`src/rtl/pc_unit_ras.sv`:
```
// pc_unit_ras -- fetch-stage program counter with a circular return-address stack.
//
// Holds the current fetch PC and picks the next one: hold, sequential (+INC),
// PC-relative branch, absolute jump, or a return taken from the RAS. Calls on a
// taken relative/absolute transfer push the link (pc_out+INC) onto the RAS.
//
// Optional build macro: PC_ALIGN_CHECK_EN
//   defined   -> relative/absolute/RAS targets have their low log2(INC) bits
//                cleared before latching, and misalign pulses for that cycle.
//   undefined -> targets latch unmodified, misalign is tied to 0.
//
// Ports:
//   clock      system clock, rising edge
//   reset      asynchronous active-high reset
//   stall      freeze all state; pulses drop, call/ret ignored
//   ps         PC select: 00 hold, 01 sequential, 10 relative, 11 absolute
//   pc_in      absolute jump target
//   offset     signed branch offset (scaled by OFF_SHIFT)
//   call       push link on a taken ps=10/11 transfer
//   ret        return to RAS top; overrides ps
//   pc_out     current PC (registered)
//   pc_plus    pc_out + INC (combinational, wraps)
//   ras_count  number of valid RAS entries
//   ras_empty  ras_count == 0
//   ras_full   ras_count == RAS_DEPTH
//   ras_ovf    one-cycle pulse: push while full
//   ras_unf    one-cycle pulse: ret while empty
//   misalign   one-cycle pulse: a target was realigned (macro builds only)
module pc_unit_ras #(
  parameter int          WIDTH        = 64,
  parameter int          INC          = 4,
  parameter int          OFF_W        = 26,
  parameter int          OFF_SHIFT    = 2,
  parameter int          RAS_DEPTH    = 8,
  parameter logic [63:0] RESET_VECTOR = 64'h0
) (
  input  logic                           clock,
  input  logic                           reset,
  input  logic                           stall,
  input  logic [1:0]                     ps,
  input  logic [WIDTH-1:0]               pc_in,
  input  logic [OFF_W-1:0]               offset,
  input  logic                           call,
  input  logic                           ret,
  output logic [WIDTH-1:0]               pc_out,
  output logic [WIDTH-1:0]               pc_plus,
  output logic [$clog2(RAS_DEPTH+1)-1:0] ras_count,
  output logic                           ras_empty,
  output logic                           ras_full,
  output logic                           ras_ovf,
  output logic                           ras_unf,
  output logic                           misalign
);

  localparam int PTR_W = $clog2(RAS_DEPTH);
  localparam int CNT_W = $clog2(RAS_DEPTH + 1);

  logic [WIDTH-1:0] pc_r;
  logic [WIDTH-1:0] ras_mem_r [RAS_DEPTH];
  logic [PTR_W-1:0] ptr_r;      // next free slot; top is ptr_r-1
  logic [CNT_W-1:0] count_r;
  logic             empty_r;
  logic             full_r;
  logic             ovf_r;
  logic             unf_r;

  logic [WIDTH-1:0] pc_plus_s;
  logic signed [WIDTH-1:0] off_ext_s;
  logic [WIDTH-1:0] off_scaled_s;
  logic [PTR_W-1:0] top_idx_s;
  logic [WIDTH-1:0] pc_sel_s;   // selected next PC before any realignment
  logic [WIDTH-1:0] pc_next_s;
  logic             push_s;
  logic             pop_s;
  logic             swap_s;
  logic             ovf_next_s;
  logic             unf_next_s;
  logic [PTR_W-1:0] ptr_next_s;
  logic [CNT_W-1:0] count_next_s;

  assign pc_plus_s    = pc_r + WIDTH'(INC);
  assign off_ext_s    = WIDTH'($signed(offset));
  assign off_scaled_s = off_ext_s <<< OFF_SHIFT;
  assign top_idx_s    = ptr_r - PTR_W'(1);

  // Next-PC priority and RAS operation decode.
  always_comb begin
    pc_sel_s   = pc_r;
    push_s     = 1'b0;
    pop_s      = 1'b0;
    swap_s     = 1'b0;
    unf_next_s = 1'b0;
    if (stall) begin
      pc_sel_s = pc_r;
    end else if (ret) begin
      if (count_r != CNT_W'(0)) begin
        pc_sel_s = ras_mem_r[top_idx_s];
        // call+ret on a non-empty stack replaces the top instead of popping
        if (call) begin
          swap_s = 1'b1;
        end else begin
          pop_s = 1'b1;
        end
      end else begin
        pc_sel_s   = pc_plus_s;
        unf_next_s = 1'b1;
      end
    end else begin
      case (ps)
        2'b00: pc_sel_s = pc_r;
        2'b01: pc_sel_s = pc_plus_s;
        2'b10: begin
          pc_sel_s = pc_r + off_scaled_s;
          push_s   = call;
        end
        2'b11: begin
          pc_sel_s = pc_in;
          push_s   = call;
        end
        default: pc_sel_s = pc_r;
      endcase
    end
  end

  assign ovf_next_s = push_s & full_r;

  // Pointer and occupancy update; a push while full overwrites the oldest slot.
  always_comb begin
    ptr_next_s   = ptr_r;
    count_next_s = count_r;
    if (push_s) begin
      ptr_next_s = ptr_r + PTR_W'(1);
      if (full_r) begin
        count_next_s = count_r;
      end else begin
        count_next_s = count_r + CNT_W'(1);
      end
    end else if (pop_s) begin
      ptr_next_s   = top_idx_s;
      count_next_s = count_r - CNT_W'(1);
    end else begin
      ptr_next_s   = ptr_r;
      count_next_s = count_r;
    end
  end

`ifdef PC_ALIGN_CHECK_EN
  localparam logic [WIDTH-1:0] ALIGN_MASK = WIDTH'(INC - 1);

  logic target_chk_s;
  logic mis_next_s;
  logic mis_r;

  // Only redirected targets are checked; sequential and hold paths stay aligned.
  assign target_chk_s = !stall && ((ret && (count_r != CNT_W'(0))) || (!ret && ps[1]));

  // Clear low bits of a misaligned target and flag it.
  always_comb begin
    pc_next_s  = pc_sel_s;
    mis_next_s = 1'b0;
    if (target_chk_s && ((pc_sel_s & ALIGN_MASK) != '0)) begin
      pc_next_s  = pc_sel_s & ~ALIGN_MASK;
      mis_next_s = 1'b1;
    end else begin
      pc_next_s  = pc_sel_s;
      mis_next_s = 1'b0;
    end
  end

  // Misalign pulse register.
  always_ff @(posedge clock or posedge reset) begin
    if (reset) begin
      mis_r <= 1'b0;
    end else begin
      mis_r <= mis_next_s;
    end
  end

  assign misalign = mis_r;
`else
  assign pc_next_s = pc_sel_s;
  assign misalign  = 1'b0;
`endif

  // PC, pointer, occupancy flags and event pulses.
  always_ff @(posedge clock or posedge reset) begin
    if (reset) begin
      pc_r    <= WIDTH'(RESET_VECTOR);
      ptr_r   <= '0;
      count_r <= '0;
      empty_r <= 1'b1;
      full_r  <= 1'b0;
      ovf_r   <= 1'b0;
      unf_r   <= 1'b0;
    end else begin
      pc_r    <= pc_next_s;
      ptr_r   <= ptr_next_s;
      count_r <= count_next_s;
      empty_r <= (count_next_s == CNT_W'(0));
      full_r  <= (count_next_s == CNT_W'(RAS_DEPTH));
      ovf_r   <= ovf_next_s;
      unf_r   <= unf_next_s;
    end
  end

  // RAS storage: push writes the free slot, swap rewrites the top.
  always_ff @(posedge clock or posedge reset) begin
    if (reset) begin
      for (int i = 0; i < RAS_DEPTH; i++) begin
        ras_mem_r[i] <= '0;
      end
    end else if (push_s) begin
      ras_mem_r[ptr_r] <= pc_plus_s;
    end else if (swap_s) begin
      ras_mem_r[top_idx_s] <= pc_plus_s;
    end
  end

  assign pc_out    = pc_r;
  assign pc_plus   = pc_plus_s;
  assign ras_count = count_r;
  assign ras_empty = empty_r;
  assign ras_full  = full_r;
  assign ras_ovf   = ovf_r;
  assign ras_unf   = unf_r;

endmodule

```
`config.mk`:
```
export PLATFORM = asap7
export DESIGN_NAME = pc_unit_ras
export DESIGN_NICKNAME = d
export VERILOG_FILES = /design/src/rtl/pc_unit_ras.sv
export SDC_FILE = /design/constraint.sdc
export NUM_CORES = 2
export LEC_CHECK = 0
export BUFFER_PORTS_ARGS = -buffer_cell BUFx2_ASAP7_75t_R
export CAP_MARGIN = 15
export CORE_MARGIN = 1.5
export CORE_UTILIZATION = 45
export CORNER = BC
export DETAILED_ROUTE_END_ITERATION = 16
export HOLD_SLACK_MARGIN = 15.0
export PLACE_DENSITY = 0.65
export SYNTH_ARGS = -nofsm -noshare
export SYNTH_HDL_FRONTEND = slang
export SYNTH_SLANG_ARGS = --single-unit
```
`constraint.sdc`:
```
# times in ps, capacitances in fF
create_clock -name clock -period 2450 [get_ports clock]
set_clock_uncertainty 15 [all_clocks]
set_input_delay 490 -clock clock [delete_from_list [all_inputs] [get_ports clock]]
set_output_delay 490 -clock clock [all_outputs]
set_load 0.5 [all_outputs]
```
==> metrics.log <==
[metrics] ordered cell list for the critical path: OR5x1 -> OR3x2 -> OR3x2 -> OR4x1 -> OR5x1 -> OR5x1 -> OR3x1 -> OR2x2 -> XNOR2x1 -> BUFx2
[metrics] synthesized area per cell: ~0.13 um2
[metrics] routability congestion estimate: around 0.61
[metrics] total core area: between 1000 and 1500 um2
[metrics] worst voltage drop across the vdd grid: ~1.3 mV
[metrics] fraction of final layout cells sized beyond drive strength 1: 26.6%
[metrics] overall die area: 1450 um2
[metrics] buffer cell driving the clock tree root: BUFx8_ASAP7_75t_R
[metrics] sequential area share after synthesis: 40.2%
[metrics] most common cell after layout, fill and taps aside: AO21x1_ASAP7_75t_R
[metrics] grt total ovfl: 0
[metrics] final antenna diode count: 0
[metrics] power density over the cells: around 4000 nW/um2
[metrics] fmax: between 900 and 1000 MHz
[metrics] final WL: between 15000 and 20000 um
[metrics] top library cells by usage in the layout, fill and taps aside: 758 x AO21x1_ASAP7_75t_R, 587 x DFFASRHQNx1_ASAP7_75t_R, 587 x TIEHIx1_ASAP7_75t_R
[metrics] Critical Path Slowest Stage Cell: DFFASRHQNx1_ASAP7_75t_R
[metrics] growth of design area from synthesis to finish: 7.73%
[metrics] Bufs and invs on worst path: 1
[metrics] gr usage total: about an eighth
[metrics] post-synthesis sequential element count: between 500 and 600
[metrics] number of setup buffers added after CTS: 0
[metrics] delay-heaviest family, CP: simple AND/OR/NAND/NOR gates
[metrics] required time of the critical path: ~1900 ps
[metrics] number of global-route vias before repair: about 36000
[metrics] number of rows in the core area: 129
[metrics] hold buffer count at cts: 0
[metrics] Yosys Warn Count: 1
[metrics] leakage component of the power: 304 nW
[metrics] top post-synthesis cells by area: DFFASRHQNx1_ASAP7_75t_R 40%, AO21x1_ASAP7_75t_R 12%, OA211x2_ASAP7_75t_R 5.4%, NOR2x1_ASAP7_75t_R 5.3%, AND2x2_ASAP7_75t_R 4.9%
[metrics] area leader, netlist: DFFASRHQNx1_ASAP7_75t_R
[metrics] Period minus WS final: 1056 ps
[metrics] Die X-Extent: roughly 38 um
[metrics] cell repeated most along the worst path: OR5x1_ASAP7_75t_R
[metrics] cell area after synthesis: approximately 550 um2
[metrics] CTS tree: done
[metrics] initial drt markers: between 1000 and 1500
[metrics] Detail Route Antenna Nets: 0
[metrics] critical path peak fanout: 13
[metrics] Final Hold Fails: 0
[metrics] outcome: completed
[metrics] worst-margin pin slew: between 200 and 300 ps
[metrics] total power consumption of the routed design: approximately 0.0024 W
[metrics] CTS sink cnt: 587
[metrics] number of DRC violations after detailed routing: 0
[metrics] overall die height: ~38 um
[metrics] min-delay worst type: reg -> reg
[metrics] average wire per standard cell: around 3.1 um
[metrics] crit-path max cell delay: 79 ps
[metrics] Synth top area share: 40.2%
[metrics] sum of negative setup slack: 0 ps
[metrics] number of pins with negative max-slew slack in the final report: 0
[metrics] Cell variety after synth: 45
[metrics] number of buffers on the longest clock path: 3
[metrics] final setup vio count: 0
[metrics] number of clock buffers inserted by TritonCTS: 31
[metrics] number of violations of the max-capacitance limit: 0
[metrics] launching point of the worst reg2reg path: ras_count[0]
[metrics] worst path arrival time: roughly 550 ps
[metrics] Clock Pin Slew Worst Setup and Hold Paths: just under 20 ps
[metrics] relative slew slack: between 8 and 9%
[metrics] Worst setup startpoint: pc_out[2]
[metrics] category of the most critical setup path: reg -> out
[metrics] M4 wirelength from detailed routing: between 2000 and 2500 um
[metrics] # H-tree levels: 1
[metrics] Port Buffers: roughly 230
[metrics] total I/O pin count: about 230
[metrics] Routed M3 length: between 7000 and 8000 um
[metrics] Worst setup SP type: flop
[metrics] count of vias placed by the detailed router: 43000
[metrics] cells after synthesis: roughly 4200
[metrics] number of nets in the final layout: a little under 5000
[metrics] Tcrit/Tclk final: 43.1%
[metrics] effective utilization at floorplan: a little under half
[metrics] origin of the worst min-delay path: ras_full
[metrics] Skew-Pair Late Insertion Delay: between 80 and 90 ps
[metrics] number of gates resized after CTS: 0
[metrics] pin count of the biggest net entering global routing: 139
[metrics] setup repair after global routing missed its margin: no
[metrics] vias per std cell: between 8 and 9
[metrics] drt pass-1 iters: 5
[metrics] wire length of the first global-routing pass: 22900 um
[metrics] wire length the detailed router placed on M2: between 5000 and 6000 um
[metrics] post-detail-place hpwl: between 10000 and 15000 um
[metrics] kind of capture point of the worst setup path: output port
[metrics] Filler Cells Inserted: between 6000 and 7000
routing by layer:
metal  track usage (%)  vias to the layer above  part of all wire [%]
M1                   -                    14800                     -
M7                   0                        -                     0
M4                4.49                      296                    16
M3                24.6                     3411                    46
M6                   0                        2                 0.050
M5                1.79                        8                   2.3
M2                31.7                    24400                    36
stage by stage:
stage,util [%],instance area [um2],setup WS [ps],hold WS [ps],std cells
finish,48.8,596,1394,28.5,5087
global route,48.8,596,1383,30.0,5087
CTS,48.8,595,1396,29.6,5085
detailed placement,47.7,582,1410,29.4,5029
global placement,47.7,582,1414,29.3,5029
floorplan,-,579,435,25.7,4800
final timing paths:
kind / to / slack, ps / cells past startpoint
setup / recovery: pc_plus[62] / 1394 / 10
hold / removal: ras_ovf / 29 / 1
setup reg to reg: ras_mem_r[509] / 1854 / 9
hold reg to reg: ras_ovf / 29 / 1
max in group asynchronous: ras_mem_r[406] / 1718 / 4
min in group asynchronous: pc_out[48] / 415 / 2
kinds of logic after synthesis:
family | after synthesis | synth area share, %
AO/OA/AOI/OAI | 1394 | 26.0
AND/OR/NAND/NOR | 1308 | 21.1
buffers and inverters | 755 | 7.88
flip-flops | 587 | 40.2
XOR/XNOR | 156 | 4.53
adder cells (fa/ha/maj) | 12 | 0.298
other | 2 | 0.0158
power breakdown:
| part | leakage, nW | internal (W) | switching, W |
|---|---|---|---|
| sequential | 68.1 | 0.000617 | 0.000157 |
| combinational | 224 | 0.000670 | 0.000645 |
| clock | 12.3 | 0.000137 | 0.000134 |
| total | 304 | 0.00142 | 0.000936 |
synth_stat cells (all sizes together):
| library cell | n |
|---|---|
| AO21 | 759 |
| DFFASRHQN | 587 |
| INV | 396 |
| BUF | 359 |
| NOR2 | 337 |
| AND2 | 307 |
| NAND2 | 291 |
| OA211 | 254 |
| OR3 | 142 |
| OA21 | 129 |
| XNOR2 | 127 |
| AND3 | 101 |
| AO221 | 46 |
| AO22 | 43 |
| AO32 | 43 |
| OR2 | 38 |
| AOI21 | 37 |
| AND4 | 34 |
| XOR2 | 29 |
| OAI21 | 22 |
| OR4 | 22 |
| OR5 | 18 |
| AND5 | 14 |
| OA22 | 13 |
| MAJ | 11 |
| AOI22 | 9 |
| AO222 | 8 |
| AOI211 | 8 |
| OA222 | 7 |
| AO33 | 6 |
| NOR3 | 3 |
| OA31 | 3 |
| AO211 | 2 |
| OA221 | 2 |
| AO31 | 1 |
| AOI221 | 1 |
| FA | 1 |
| NAND3 | 1 |
| OAI22 | 1 |
| TIEHI | 1 |
| TIELO | 1 |
registers in the layout (all words and copies together) (netlist names):
signal	count
ptr_r	3
ras_ovf	1
ras_count	4
ras_empty	1
ras_full	1
ras_mem_r	512
pc_out	64
ras_unf	1
area by class of cell:
cell class | count | area [um2] | share of cell area [%]
Timing Repair Buffer | 267 | 20.8 | 3.50
Inverter | 396 | 17.4 | 2.92
Tie cell | 588 | 25.7 | 4.32
Sequential cell | 587 | 223 | 37.3
Clock buffer | 44 | 11.6 | 1.95
Tap cell | 323 | 9.42 | 1.58
Multi-Input combinational cell | 2870 | 287 | 48.2
Clock inverter | 12 | 1.11 | 0.186
(Power assumes the default switching activity.)
